File: config.mk
export PLATFORM = ihp-sg13g2
export DESIGN_NAME = cam_init_seq
export DESIGN_NICKNAME = d
export VERILOG_FILES = /design/src/rtl/cam_init_seq.sv
export SDC_FILE = /design/constraint.sdc
export NUM_CORES = 1
export LEC_CHECK = 0
export BUFFER_PORTS_ARGS = -buffer_cell sg13g2_buf_2
export CAP_MARGIN = 20
export CELL_PAD_IN_SITES_DETAIL_PLACEMENT = 0
export CELL_PAD_IN_SITES_GLOBAL_PLACEMENT = 1
export CORE_ASPECT_RATIO = 1.5
export CORE_MARGIN = 20
export CORE_UTILIZATION = 40
export CTS_CLUSTER_DIAMETER = 100
export DETAILED_ROUTE_END_ITERATION = 7
export HOLD_SLACK_MARGIN = 0.02
export PLACE_DENSITY = 0.84
export SLEW_MARGIN = 10
export SYNTH_ARGS = -nofsm -noshare
export SYNTH_HDL_FRONTEND = slang
export SYNTH_SLANG_ARGS = --single-unit
File: constraint.sdc
create_clock -name clk_50m -period 2.75 [get_ports clk_50m]
set_input_delay 0.825 -clock clk_50m [delete_from_list [all_inputs] [get_ports clk_50m]]
set_output_delay 0.825 -clock clk_50m [all_outputs]
set_load 0.005 [all_outputs]
File: src/rtl/cam_init_seq.sv
// Camera sensor power-up sequencer: waits for PLL lock, pulses sensor
// reset, then streams a register table to an I2C master with retries.
module cam_init_seq #(
   parameter int unsigned RST_HOLD_CYC = 500000,
   parameter int unsigned SETTLE_CYC   = 1000000,
   parameter int unsigned NUM_REGS     = 16,
   parameter logic [6:0]  DEV_ADDR     = 7'h3C,
   parameter int unsigned MAX_RETRY    = 2,
   parameter int unsigned MS_CYC       = 50000
) (
   input  logic        clk_50m,
   input  logic        rst_n,
   input  logic        start,
   input  logic        clk_locked,
   output logic        mipi_rst,
   output logic [7:0]  tbl_addr,
   input  logic [23:0] tbl_data,
   output logic        i2c_req,
   output logic [6:0]  i2c_dev,
   output logic [15:0] i2c_reg,
   output logic [7:0]  i2c_wdata,
   input  logic        i2c_ack,
   input  logic        i2c_err,
   output logic        busy,
   output logic        done,
   output logic        error,
   output logic [7:0]  err_idx
);

   localparam int unsigned DLY_MAX = 255 * MS_CYC;
   localparam int unsigned MAX_A   = (RST_HOLD_CYC > SETTLE_CYC) ?
                                     RST_HOLD_CYC : SETTLE_CYC;
   localparam int unsigned CNT_MAX = (MAX_A > DLY_MAX) ? MAX_A : DLY_MAX;
   localparam int          CW      = $clog2(CNT_MAX + 2);
   localparam int          RW      = $clog2(MAX_RETRY + 2);

   typedef enum logic [3:0] {
      S_IDLE,
      S_WAIT_LOCK,
      S_RST_HOLD,
      S_SETTLE,
      S_ISSUE,
      S_WAIT_ACK,
      S_DELAY,
      S_DONE,
      S_ERR
   } state_t;

   state_t          r_state, w_state;
   logic [CW-1:0]   r_cnt, w_cnt;
   logic [RW-1:0]   r_retry, w_retry;
   logic [7:0]      r_addr, w_addr;
   logic            r_req, w_req;
   logic [15:0]     r_reg, w_reg;
   logic [7:0]      r_wdata, w_wdata;
   logic            r_mipi, w_mipi;
   logic [7:0]      r_err_idx, w_err_idx;

   logic [CW-1:0]   w_dly;
   logic            w_cnt_end;
   logic            w_last;
   logic            w_live;

   // Down-counters terminate when they reach 1 (or load 0 -> one cycle).
   assign w_dly     = CW'(tbl_data[7:0]) * CW'(MS_CYC);
   assign w_cnt_end = (r_cnt <= CW'(1));
   assign w_last    = (({1'b0, r_addr} + 9'd1) == 9'(NUM_REGS));
   assign w_live    = (r_state == S_RST_HOLD) || (r_state == S_SETTLE) ||
                      (r_state == S_ISSUE)    || (r_state == S_WAIT_ACK) ||
                      (r_state == S_DELAY);

   assign mipi_rst  = r_mipi;
   assign tbl_addr  = r_addr;
   assign i2c_req   = r_req;
   assign i2c_dev   = DEV_ADDR;
   assign i2c_reg   = r_reg;
   assign i2c_wdata = r_wdata;
   assign busy      = !((r_state == S_IDLE) || (r_state == S_DONE) ||
                        (r_state == S_ERR));
   assign done      = (r_state == S_DONE);
   assign error     = (r_state == S_ERR);
   assign err_idx   = r_err_idx;

   // State and datapath registers, cleared asynchronously.
   always_ff @(posedge clk_50m or negedge rst_n) begin
      if (!rst_n) begin
         r_state   <= S_IDLE;
         r_cnt     <= '0;
         r_retry   <= '0;
         r_addr    <= '0;
         r_req     <= 1'b0;
         r_reg     <= '0;
         r_wdata   <= '0;
         r_mipi    <= 1'b0;
         r_err_idx <= '0;
      end else begin
         r_state   <= w_state;
         r_cnt     <= w_cnt;
         r_retry   <= w_retry;
         r_addr    <= w_addr;
         r_req     <= w_req;
         r_reg     <= w_reg;
         r_wdata   <= w_wdata;
         r_mipi    <= w_mipi;
         r_err_idx <= w_err_idx;
      end
   end

   // Next-state logic; losing PLL lock mid-sequence restarts from scratch.
   always_comb begin
      w_state   = r_state;
      w_cnt     = r_cnt;
      w_retry   = r_retry;
      w_addr    = r_addr;
      w_req     = r_req;
      w_reg     = r_reg;
      w_wdata   = r_wdata;
      w_mipi    = r_mipi;
      w_err_idx = r_err_idx;
      if (w_live && !clk_locked) begin
         w_state = S_WAIT_LOCK;
         w_req   = 1'b0;
         w_mipi  = 1'b0;
         w_addr  = '0;
         w_retry = '0;
         w_cnt   = '0;
      end else begin
         unique case (r_state)
            S_IDLE, S_DONE, S_ERR: begin
               if (start) begin
                  w_state   = S_WAIT_LOCK;
                  w_mipi    = 1'b0;
                  w_addr    = '0;
                  w_err_idx = '0;
                  w_retry   = '0;
                  w_cnt     = '0;
                  w_req     = 1'b0;
               end
            end
            S_WAIT_LOCK: begin
               w_mipi = 1'b0;
               if (clk_locked) begin
                  w_state = S_RST_HOLD;
                  w_cnt   = CW'(RST_HOLD_CYC);
               end
            end
            S_RST_HOLD: begin
               if (w_cnt_end) begin
                  w_mipi  = 1'b1;
                  w_state = S_SETTLE;
                  w_cnt   = CW'(SETTLE_CYC);
               end else begin
                  w_cnt = r_cnt - CW'(1);
               end
            end
            S_SETTLE: begin
               if (w_cnt_end) begin
                  w_cnt   = '0;
                  w_state = (NUM_REGS == 0) ? S_DONE : S_ISSUE;
               end else begin
                  w_cnt = r_cnt - CW'(1);
               end
            end
            S_ISSUE: begin
               if (tbl_data[23:8] == 16'hFFFF) begin
                  w_state = S_DELAY;
                  w_cnt   = w_dly;
               end else begin
                  w_req   = 1'b1;
                  w_reg   = tbl_data[23:8];
                  w_wdata = tbl_data[7:0];
                  w_state = S_WAIT_ACK;
               end
            end
            S_WAIT_ACK: begin
               if (i2c_err) begin
                  w_req = 1'b0;
                  if (r_retry < RW'(MAX_RETRY)) begin
                     w_retry = r_retry + RW'(1);
                     w_state = S_ISSUE;
                  end else begin
                     w_err_idx = r_addr;
                     w_mipi    = 1'b1;
                     w_state   = S_ERR;
                  end
               end else if (i2c_ack) begin
                  w_req   = 1'b0;
                  w_retry = '0;
                  w_addr  = r_addr + 8'd1;
                  w_state = w_last ? S_DONE : S_ISSUE;
               end
            end
            S_DELAY: begin
               if (w_cnt_end) begin
                  w_cnt   = '0;
                  w_retry = '0;
                  w_addr  = r_addr + 8'd1;
                  w_state = w_last ? S_DONE : S_ISSUE;
               end else begin
                  w_cnt = r_cnt - CW'(1);
               end
            end
            default: w_state = S_IDLE;
         endcase
      end
   end

endmodule

* After elaboration in Yosys (flattened, before gate mapping)
Index checks and enable logic that the tools add are counted.
Storage, ports and cells: bits in registers 72, input port bits 30, output and inout bits 52
Cells by class: $add $sub $neg 4, multiply operators 1, bitwise logic cells 2, order comparisons 2, muxes and demuxes 46, equality and inequality tests 26, reduce and logical (&&, ||, !) cells 25
Operators by type and width (count):
- $mux W24 | 6
- $pmux W24 S5 | 1
- $mux W8 | 7
- $mux W4 | 9
- $pmux W4 S7 | 1
- $le A24 B1 Y1 const B | 1
- $pmux W8 S3 | 1
- $sub A24 B1 Y24 const B | 1
- $mul A8 B12 Y20 const B | 1
- $reduce_and A5 Y1 | 4
- $ne A3 B2 Y1 const B | 6
- $eq A16 B16 Y1 const B | 1
- $eq A4 B3 Y1 const B | 4
- $mux W2 | 8
- $pmux W8 S2 | 1
- $ne A3 B3 Y1 const B | 4
- $add A8 B1 Y9 const B | 1
- $eq A9 B5 Y1 const B | 1
- $mux W1 | 9
- $add A8 B1 Y8 const B | 1
- $eq A4 B2 Y1 const B | 2
- $reduce_and A4 Y1 | 2
- $reduce_bool A4 Y1 | 2
- $logic_or A1 B1 Y1 | 6
- 22 further kinds | 26

* Logic depth before layout (Yosys ltp)
Gate-level depths: netlist of run 1.
word-level depth 8, mapped depth 14

* Least setup slack after synthesis of run 1
OpenSTA, ideal clock, no wires.
path kind in2reg, start point input tbl_data[5], end point register r_cnt[21], setup slack 185 ps, path buffers 1, data arrival time 2428 ps, stages on the path 12, library setup time 136 ps, required time 2614 ps, cells stage by stage buf_8 -> a21oi_1 -> o21ai_1 -> a221oi_1 -> xnor2_1 -> xnor2_1 -> nor3_2 -> a221oi_1 -> nor4_2 -> mux2_1 -> nor3_1 -> a221oi_1
Between the ends: word-level cells in the longest chain between the ends 4
Ends and longest elaborated chain:
- from (decl) | RTL line 17 | input logic [23:0] tbl_data,
- $mul A8 B12 Y20 | RTL line 65 | assign w_dly = CW'(tbl_data[7:0]) * CW'(MS_CYC);
- $mux W24 | RTL line 165 | if (tbl_data[23:8] == 16'hFFFF) begin
- $pmux W24 S5 | RTL line 128 | unique case (r_state)
- $mux W24 | RTL line 120 | if (w_live && !clk_locked) begin
- to (signal assigned) | RTL line 98 | r_cnt <= w_cnt;
- to (decl) | RTL line 50 | logic [CW-1:0] r_cnt, w_cnt;
Every way passes these cells. The select of a mux whose other input is x is not followed. A chain may end at the register's enable or synchronous reset.

* Worst setup path after layout of run 1
start point input tbl_data[4], end point register r_cnt[17]
Same word-level chain as after synthesis.

==> results of run 1 <==
==> worst paths after layout <==
path,to,cells after the start
min in group asynchronous,r_cnt[1]$_DFFE_PN0P_,1
min,mipi_rst$_DFFE_PN0P_,2
max in group asynchronous,err_idx[5]$_DFFE_PN0P_,4
min reg2reg,mipi_rst$_DFFE_PN0P_,2
max,r_cnt[17]$_DFFE_PN0P_,14
max reg2reg,r_cnt[21]$_DFFE_PN0P_,11
==> stage by stage <==
| step | cell area (um2) | total power (W) | setup WS, ns | cells | hold WS, ns |
|---|---|---|---|---|---|
| 5_1_grt | 13560 | 0.005606 | 0.08343 | 1070 | 0.3075 |
| 3_3_place_gp | 12760 | 0.004007 | -0.02216 | 1045 | 0.2747 |
| 2_1_floorplan | 11540 | 0.003381 | 0.1851 | 882 | 0.2689 |
| 3_5_place_dp | 12760 | 0.004035 | -0.04249 | 1045 | 0.2782 |
| 4_1_cts | 13560 | 0.005302 | 0.2663 | 1070 | 0.2865 |
| 6_report | 13560 | 0.005292 | 0.2673 | 1070 | 0.2802 |
==> layout make-up <==
class,count,area [um2]
clock inverters,8,43.55
repair buffers,242,2043
tie cells,7,50.80
fillers,1741,14660
clock buffers,17,749.3
multi-input cells,689,6944
flip-flops and latches,72,3527
inverters,35,199.6
==> power breakdown <==
group          switching [W]  internal [W]  total (W)
logic                0.00117      0.000817    0.00198
registers           0.000143       0.00192    0.00206
clock network       0.000368      0.000878    0.00125
==> cells by family (layout without fill, tap and decap cells) <==
family                    Yosys count  count (layout)  share of synthesized area, %
and+or+nand+nor                   339             339                         25.82
AOI/OAI and AO/OA                 272             272                         23.61
buffers and inverters             114             302                         8.878
DFF                                72              72                         30.66
xor gates and xnor gates           44              44                         5.551
muxes                              34              34                         5.362
other                               2               7                        0.1262
==> critical path, cell delays in order <==
cell and delay [ns]:
buf_2 0.10, buf_8 0.10, buf_2 0.10, xnor2_1 0.13, xnor2_1 0.31, a21o_1 0.19, a22oi_1 0.07, o21ai_1 0.15
a21o_1 0.11, a21oi_1 0.07, o21ai_1 0.16, a21oi_1 0.10, xnor2_1 0.13, o21ai_1 0.08
==> cell usage after synthesis (all sizes together) <==
master and n:
nand2b 29, nor2 76, nor3 20, a21oi 58, and3 4, nor2b 33, dfrbpq 72, nand2 74
nand4 12, a21o 19, tiehi 1, inv 35, or3 1, a221oi 20, buf 79, mux2 34
tielo 1, xnor2 37, nand3 42, or2 7, nor4 13, and2 20, a22oi 38, nand3b 8
o21ai 137, xor2 7
==> routing by layer <==
| metal | share of wire, % | global-route usage [%] |
|---|---|---|
| Metal3 | 39 | 11.10 |
| Metal4 | 7.3 | 0.7453 |
| Metal5 | 0.072 | 0 |
| Metal2 | 54 | 23.42 |
==> impl_metrics.tcl, run 1 <==
set metrics [dict create \
    syn_area_per_cell_um2 13.12 \
    synthTopCellsByArea "dfrbpq_1 31%, o21ai_1 11%, mux2_1 5.4%, xnor2_1 4.7%, nand2_1 4.6%" \
    route.metal4.wl_um 2036 \
    worst_pin_slew_ns 0.3402 \
    start_kind "input port" \
    cts_buffers 17 \
    firstDrtPassIters 5 \
    chipWidth_um 178.5 \
    grt_util_all_layers_pct 8.473 \
    well_tap_count 0 \
    yosys.area.top_type "dfrbpq_1" \
    final_common_cell "buf_1" \
    grt_max_degree 17 \
    post-route-util_pct 48.05 \
    cts_sinks 72 \
    cp.arrival_ns 2.64 \
    grt.overflow.total 0 \
    r2r_slack_ns 0.59 \
    die_h_um 247.7 \
    largest_reg_flops 24 \
    max-cap-violations 0 \
    worstSetupStartpoint "tbl_data[4]" \
    numPortBuffers 74 \
    ys_seq_area_share_pct 30.66 \
    clockBufferDepth 2 \
    core_area_um2 28220 \
    drv_slew 0 \
    violations "max-fanout violations" \
    cts_tree "done" \
    routed_wl_um 27890 \
    clk_root_buffer_cell "buf_8" \
    dr.first_iter.drc_count 563 \
    hp-class "flop to flop" \
    synthToLayoutAreaGrowth_pct 17.82 \
    rsz0062_at_grt "no" \
    pin_count 82 \
    diodes 0 \
    setup_tns_ns 0 \
    first_global_vias 6678 \
    ant_nets 0 \
    period_share_pct 90.28 \
    vdd_drop_max_mv 35.22 \
    grt_first_pass_wirelength_um 43730 \
    dp_hpwl_um 22640 \
    cts_setup_buffers 0 \
    drc 0 \
    initial_utilization_pct 40.78 \
    p_leak_nw 984.5 \
    status "finished, violations left" \
    endpoint_kind "flop" \
    power.density_nw_per_um2 390.3 \
    cts_resized 0 \
    die_area_um2 44220 \
    r2r_start "r_cnt[1]$_DFFE_PN0P_" \
    wl_metal2_um 15040 \
    via_per_inst 6.506 \
    hold_buffers 0 \
    cp_max_fo 8 \
    synth_seq_cells 72 \
    fmax_ghz 0.4028 \
    nets 1094 \
    synth_cell_type_count 39 \
    place_congestion 0.4780 \
    final_hold_viol_count 0 \
    rows 54 \
    clk_latency_ns 0.30 \
    synthCells 877 \
    clk_pin_slew_ns 0.03 \
    via_count 6961 \
    min_from "mipi_rst$_DFFE_PN0P_" \
    drive_above_1_share_pct 12.99 \
    wl_metal3_um 10790 \
    fanout_violations 1 \
    antenna_found_initial 0 \
    finalSetupViolCount 0 \
    final.min_clock_period_ns 2.483 \
    synth_top_cell_area_share_pct 30.66 \
    critical_path_required_ns 2.91 \
    path_class "input port to flop" \
    synth_area_um2 11510 \
    skew_ns 0.009127 \
    wire_per_inst_um 26.07 \
    relSlewSlack_pct 86.43 \
    final_cell_mix "141 x buf_1, 137 x o21ai_1, 92 x buf_2, 73 x nand2_1" \
    htreeDepth 4 \
    yosys_warnings 1 \
]
No activity file was read; power rests on OpenSTA's default activity.
==> run 2, diff against run 1 <==
- clock period: 2.75 -> 2.8 ns (I/O delays scaled with it)
==> run 2 against run 1 <==
Effect of this change:
- the flow still finishes with violations (max-fanout violations)
- largest cell class unchanged
- via count shrank 0.26%
- combinational power shrank 3%
- largest power group unchanged
- critical path depth fell by 1
- sequential cell count unchanged
- hold slack gained 0.0014 ns
- first-iteration DRC count down 19%
- register-to-register slack better by 0.16 ns
- setup slack gained 0.027 ns
- cell area decreased by 1.1%
- clock skew fell by 0.0046 ns
- routed wire length increased by 0.14%
==> impl_metrics.tcl, run 2 (synthesized netlist as in run 1, its figures left out) <==
set metrics [dict create \
    status "finished, violations left" \
    violations "max-fanout violations" \
    path_class "input port to flop" \
    fanout_violations 1 \
    seqPwrFrac_pct 39.2 \
    htreeDepth 4 \
    r2r_slack_ns 0.75 \
    clockBufferDepth 2 \
    chipWidth_um 178.5 \
    setup_tns_ns 0 \
    p_int_w 0.003541 \
    combPwrFrac_pct 37.3 \
    max-cap-violations 0 \
    clk_pin_slew_ns 0.03 \
    r2r_start "r_cnt[1]$_DFFE_PN0P_" \
    final.setup.worst_slack_ns 0.2942 \
    core_area_um2 28220 \
    nFillCells 1737 \
    grt_first_pass_wirelength_um 43500 \
    relSlewSlack_pct 86.06 \
    p_leak_nw 990.9 \
    sw_frac_of_total_pct 31.65 \
    cp.arrival_ns 2.66 \
    diodes 0 \
    synthToLayoutAreaGrowth_pct 16.56 \
    pre_cts_slack_ns 0.008497 \
    grt_max_degree 17 \
    pwr-share-clk_pct 23.5 \
    wire_per_inst_um 26.37 \
    dr.first_iter.drc_count 457 \
    nets 1083 \
    clk_latency_ns 0.29 \
    crit_top_cell "a221oi_1" \
    die_area_um2 44220 \
    vdd_drop_max_mv 8.865 \
    drv_slew 0 \
    route.top_layer_used "Metal5" \
    cts_buffers 17 \
    dp_hpwl_um 22690 \
    final.min_clock_period_ns 2.506 \
    regArea_um2 3527 \
    clk_root_buffer_cell "buf_8" \
    crit_buf_inv 3 \
    critPathMaxStageDelay_ns 0.26 \
    first_global_vias 6656 \
    via_count 6943 \
    final_cell_mix "137 x o21ai_1, 136 x buf_1, 91 x buf_2, 73 x nand2_1" \
    worstSetupStartpoint "tbl_data[5]" \
    power.density_nw_per_um2 386.4 \
    firstDrtPassIters 5 \
    numPortBuffers 74 \
    place_congestion 0.4833 \
    wl_metal2_um 15050 \
    cts_sinks 72 \
    cp_cell_sequence "buf_2 -> buf_2 -> buf_1 -> a221oi_1 -> a22oi_1 -> xnor2_1 -> a21oi_1 -> o21ai_1 -> a221oi_1 -> nor4_2 -> mux2_1 -> nor3_1 -> a221oi_1" \
    ant_nets 0 \
    grt_util_all_layers_pct 8.458 \
    grt.overflow.total 0 \
    cts_setup_buffers 0 \
    drive_above_1_share_pct 12.56 \
    die_h_um 247.7 \
    wl_metal3_um 10680 \
    multi_input_area_um2 6944 \
    start_kind "input port" \
    pin_count 82 \
    fmax_ghz 0.3991 \
    drc 0 \
    endpoint_kind "flop" \
    critical_path_required_ns 2.96 \
    hold_buffers 0 \
    routed_wl_um 27930 \
    finalSetupViolCount 0 \
    reg2regPathDepth 12 \
    via_per_inst 6.556 \
    final_common_cell "o21ai_1" \
    initial_utilization_pct 40.78 \
    cts_tree "done" \
    period_share_pct 89.49 \
    well_tap_count 0 \
    route.metal4.wl_um 2183 \
    final_hold_viol_count 0 \
    hp-class "flop to flop" \
    critPathSlowestCell "nor4_2" \
    skew_ns 0.004502 \
    worst-path-stages 13 \
    worst_pin_slew_ns 0.3495 \
    cts_resized 0 \
    critPathTopFamily "compound AO/OA/AOI/OAI gates" \
    cp_max_fo 8 \
    rows 54 \
    r2r_end "r_cnt[21]$_DFFE_PN0P_" \
    p_switching_w 0.001641 \
    antenna_found_initial 0 \
    cp-endpoint "r_cnt[21]$_DFFE_PN0P_" \
    rsz0062_at_grt "no" \
    largest_reg_flops 24 \
]
[run 2: stage by stage]
step	util [%]	instance area (um2)	total power [W]	std cells	hold WS [ns]
final	47.53	13410	0.005183	1059	0.2816
after global routing	47.53	13410	0.005497	1059	0.3039
after CTS	47.53	13410	0.005202	1059	0.2866
after detailed placement	44.72	12620	0.003961	1034	0.2764
after global placement	44.72	12620	0.003935	1034	0.2723
after floorplan	-	11540	0.003321	882	0.2689
[run 2: tightest hold or removal path, stage by stage (launching register included)]
cell and delay, ns:
dfrbpq_1 0.17, a21oi_1 0.04, a21oi_1 0.03
[run 2: worst min path at each step]
stage                         start                    to  slack, ns  cells past startpoint
2_1_floorplan  mipi_rst$_DFFE_PN0P_  mipi_rst$_DFFE_PN0P_       0.27                      2
3_3_place_gp   mipi_rst$_DFFE_PN0P_  mipi_rst$_DFFE_PN0P_       0.27                      2
3_5_place_dp   mipi_rst$_DFFE_PN0P_  mipi_rst$_DFFE_PN0P_       0.28                      2
4_1_cts        mipi_rst$_DFFE_PN0P_  mipi_rst$_DFFE_PN0P_       0.29                      2
5_1_grt        mipi_rst$_DFFE_PN0P_  mipi_rst$_DFFE_PN0P_       0.30                      2
6_report       mipi_rst$_DFFE_PN0P_  mipi_rst$_DFFE_PN0P_       0.28                      2
[run 2: cell type report]
type / instances / share of cell area (%)
inverters: 35 / 1.488
clock inverters: 8 / 0.3247
repair buffers: 231 / 14.15
clock buffers: 17 / 5.587
flip-flops and latches: 72 / 26.30
multi-input cells: 689 / 51.77
tie cells: 7 / 0.3788
[run 2: routing by layer]
metal	track usage, %	vias up
Metal5	0	-
Metal4	0.5640	4
Metal1	-	3484
Metal3	11.10	307
Metal2	23.53	3148
[run 2: power by group through the flow]
stage	combinational (W)	clock, W	sequential (W)
2_1_floorplan	0.00132	0	0.00200
3_3_place_gp	0.00190	0	0.00203
3_5_place_dp	0.00192	0	0.00204
4_1_cts	0.00193	0.00124	0.00203
5_1_grt	0.00216	0.00127	0.00206
6_report	0.00193	0.00122	0.00203
==> run 3, diff against run 2 <==
- clock period: 2.8 -> 2.65 ns (I/O delays scaled with it)
==> run 3 against run 2 <==
Effect of this change:
- largest cell class unchanged
- critical path depth grew 1
- non-clock buffer count grew 34
- largest power group unchanged
- the flow still finishes with violations (max-fanout violations)
- cell area grew 2.6%
==> impl_metrics.tcl, run 3 (synthesized netlist as in run 1, its figures left out) <==
set metrics [dict create \
    final.min_clock_period_ns 2.473 \
    grt.overflow.total 0 \
    r2r_start "r_cnt[0]$_DFFE_PN0P_" \
    final_cell_mix "168 x buf_1, 137 x o21ai_1, 86 x buf_2, 73 x nand2_1" \
    metal4_usage_pct 0.3525 \
    initial_utilization_pct 40.78 \
    critPathMaxStageDelay_ns 0.26 \
    firstDrtPassIters 5 \
    cts_sinks 72 \
    via_per_inst 6.494 \
    drc 0 \
    skew_ns 0.004181 \
    p_leak_nw 964.9 \
    r2r_slack_ns 0.45 \
    nFillCells 1789 \
    die_area_um2 44220 \
    max-cap-violations 0 \
    r2r_end "r_cnt[21]$_DFFE_PN0P_" \
    finalSetupViolCount 0 \
    start_kind "input port" \
    cp_cell_sequence "buf_2 -> buf_2 -> nand2_2 -> o21ai_1 -> a221oi_1 -> xnor2_1 -> xnor2_1 -> buf_1 -> nor2_2 -> a221oi_1 -> nor4_2 -> buf_2 -> a221oi_1 -> a221oi_1" \
    drive_above_1_share_pct 12.44 \
    min_from "mipi_rst$_DFFE_PN0P_" \
    fanout_violations 1 \
    htreeDepth 4 \
    grt_use_metal2_pct 24.24 \
    pre_cts_slack_ns -0.1990 \
    nets 1117 \
    hp-class "flop to flop" \
    grt_max_degree 17 \
    grt_first_pass_wirelength_um 43900 \
    chipWidth_um 178.5 \
    power.density_nw_per_um2 402.6 \
    critPathTopFamily "compound AO/OA/AOI/OAI gates" \
    period_share_pct 93.31 \
    grt-busiest-layer "Metal2" \
    drv_slew 0 \
    place_congestion 0.4851 \
    cts_tree "done" \
    crit_top_cell "a221oi_1" \
    final_common_cell "buf_1" \
    vdd_drop_max_mv 10.64 \
    critPathSlowestCell "nor4_2" \
    rows 54 \
    rsz0062_at_grt "no" \
    crit_buf_inv 4 \
    numPortBuffers 74 \
    clockBufferDepth 2 \
    largest_reg_flops 24 \
    diodes 0 \
    cp_max_fo 8 \
    endpoint_kind "flop" \
    metal3_usage_pct 11.09 \
    hold_end "mipi_rst$_DFFE_PN0P_" \
    grt_util_all_layers_pct 8.565 \
    clk_root_buffer_cell "buf_8" \
    ant_nets 0 \
    clk_latency_ns 0.29 \
    dr.first_iter.drc_count 510 \
    well_tap_count 0 \
    antenna_found_initial 0 \
    final_hold_viol_count 0 \
    cp.arrival_ns 2.61 \
    via_count 7098 \
    reg2regPathDepth 11 \
    pin_count 82 \
    worst_pin_slew_ns 0.3451 \
    hold_buffers 0 \
    wire_per_inst_um 26.17 \
    first_global_vias 6770 \
    setup_tns_ns 0 \
    final.setup.worst_slack_ns 0.1772 \
    relSlewSlack_pct 86.24 \
    synthToLayoutAreaGrowth_pct 19.63 \
    cts_buffers 17 \
    path_class "input port to flop" \
    dp_hpwl_um 23080 \
    routed_wl_um 28610 \
    fmax_ghz 0.4044 \
    critical_path_required_ns 2.79 \
    status "finished, violations left" \
    violations "max-fanout violations" \
    core_area_um2 28220 \
    die_h_um 247.7 \
    clk_pin_slew_ns 0.03 \
    hold_depth 2 \
]
[run 3: changes by cell type in the layout (fill, tap and decap cells not counted)]
cell,previous run,this run
buf_1,136,168
buf_2,91,86
buf_4,1,4
buf_8,4,7
buf_16,16,17
nor3_1,18,17
nor3_2,2,3
[run 3: how the worst max path moves through the flow]
stage | start | endpoint | slack [ns] | cells past startpoint
after floorplan | tbl_data[5] | r_cnt[21]$_DFFE_PN0P_ | 0.12 | 12
final | tbl_data[7] | r_cnt[21]$_DFFE_PN0P_ | 0.18 | 14
after global routing | tbl_data[7] | r_cnt[21]$_DFFE_PN0P_ | 0.02 | 14
after detailed placement | tbl_data[2] | r_cnt[21]$_DFFE_PN0P_ | -0.20 | 15
after global placement | tbl_data[7] | r_cnt[21]$_DFFE_PN0P_ | -0.02 | 13
after CTS | tbl_data[2] | r_cnt[21]$_DFFE_PN0P_ | 0.1 | 15
[run 3: per-stage QoR]
stage	power (W)	instances	hold slack (ns)	util, %	area [um2]
2_1_floorplan	0.003509	882	0.2689	-	11540
3_3_place_gp	0.004196	1067	0.2734	45.87	12940
3_5_place_dp	0.004230	1068	0.2806	45.90	12950
4_1_cts	0.005544	1093	0.2906	48.71	13740
5_1_grt	0.005850	1093	0.2981	48.78	13770
6_report	0.005542	1093	0.2841	48.78	13770
[run 3: power breakdown]
part / total, W / internal (W) / switching [W]
combinational: 0.00211 / 0.000878 / 0.00123
clock: 0.00128 / 0.000910 / 0.000373
sequential: 0.00215 / 0.00199 / 0.000157
total: 0.00554 / 0.00378 / 0.00176
[run 3: area by class of cell]
class / count / area, um2 / share of cell area, %
flip-flops and latches: 72 / 3527 / 25.62
tie cells: 7 / 50.80 / 0.3691
repair buffers: 265 / 2244 / 16.30
multi-input cells: 689 / 6951 / 50.49
clock inverters: 8 / 43.55 / 0.3163
clock buffers: 17 / 749.3 / 5.444
inverters: 35 / 199.6 / 1.450
[run 3: layer usage]
metal | routed length (um) | share of wire, %
Metal5 | 0 | 0
Metal4 | 1950 | 6.8
Metal3 | 10780 | 38
Metal2 | 15880 | 56
[run 3: timing repair]
action | CTS | global route
gates resized for setup | 0 | 5
hold endpoints to repair | 0 | 0
endpoints found under the setup margin | 0 | 7
setup buffers | 0 | 0
[run 3: worst reg2reg max path: cells and delay by family (launching register included)]
| family | cells | stage delay, ns |
|---|---|---|
| AOI/OAI and AO/OA | 3 | 0.34 |
| and+or+nand+nor | 8 | 1.52 |
| DFF | 1 | 0.19 |
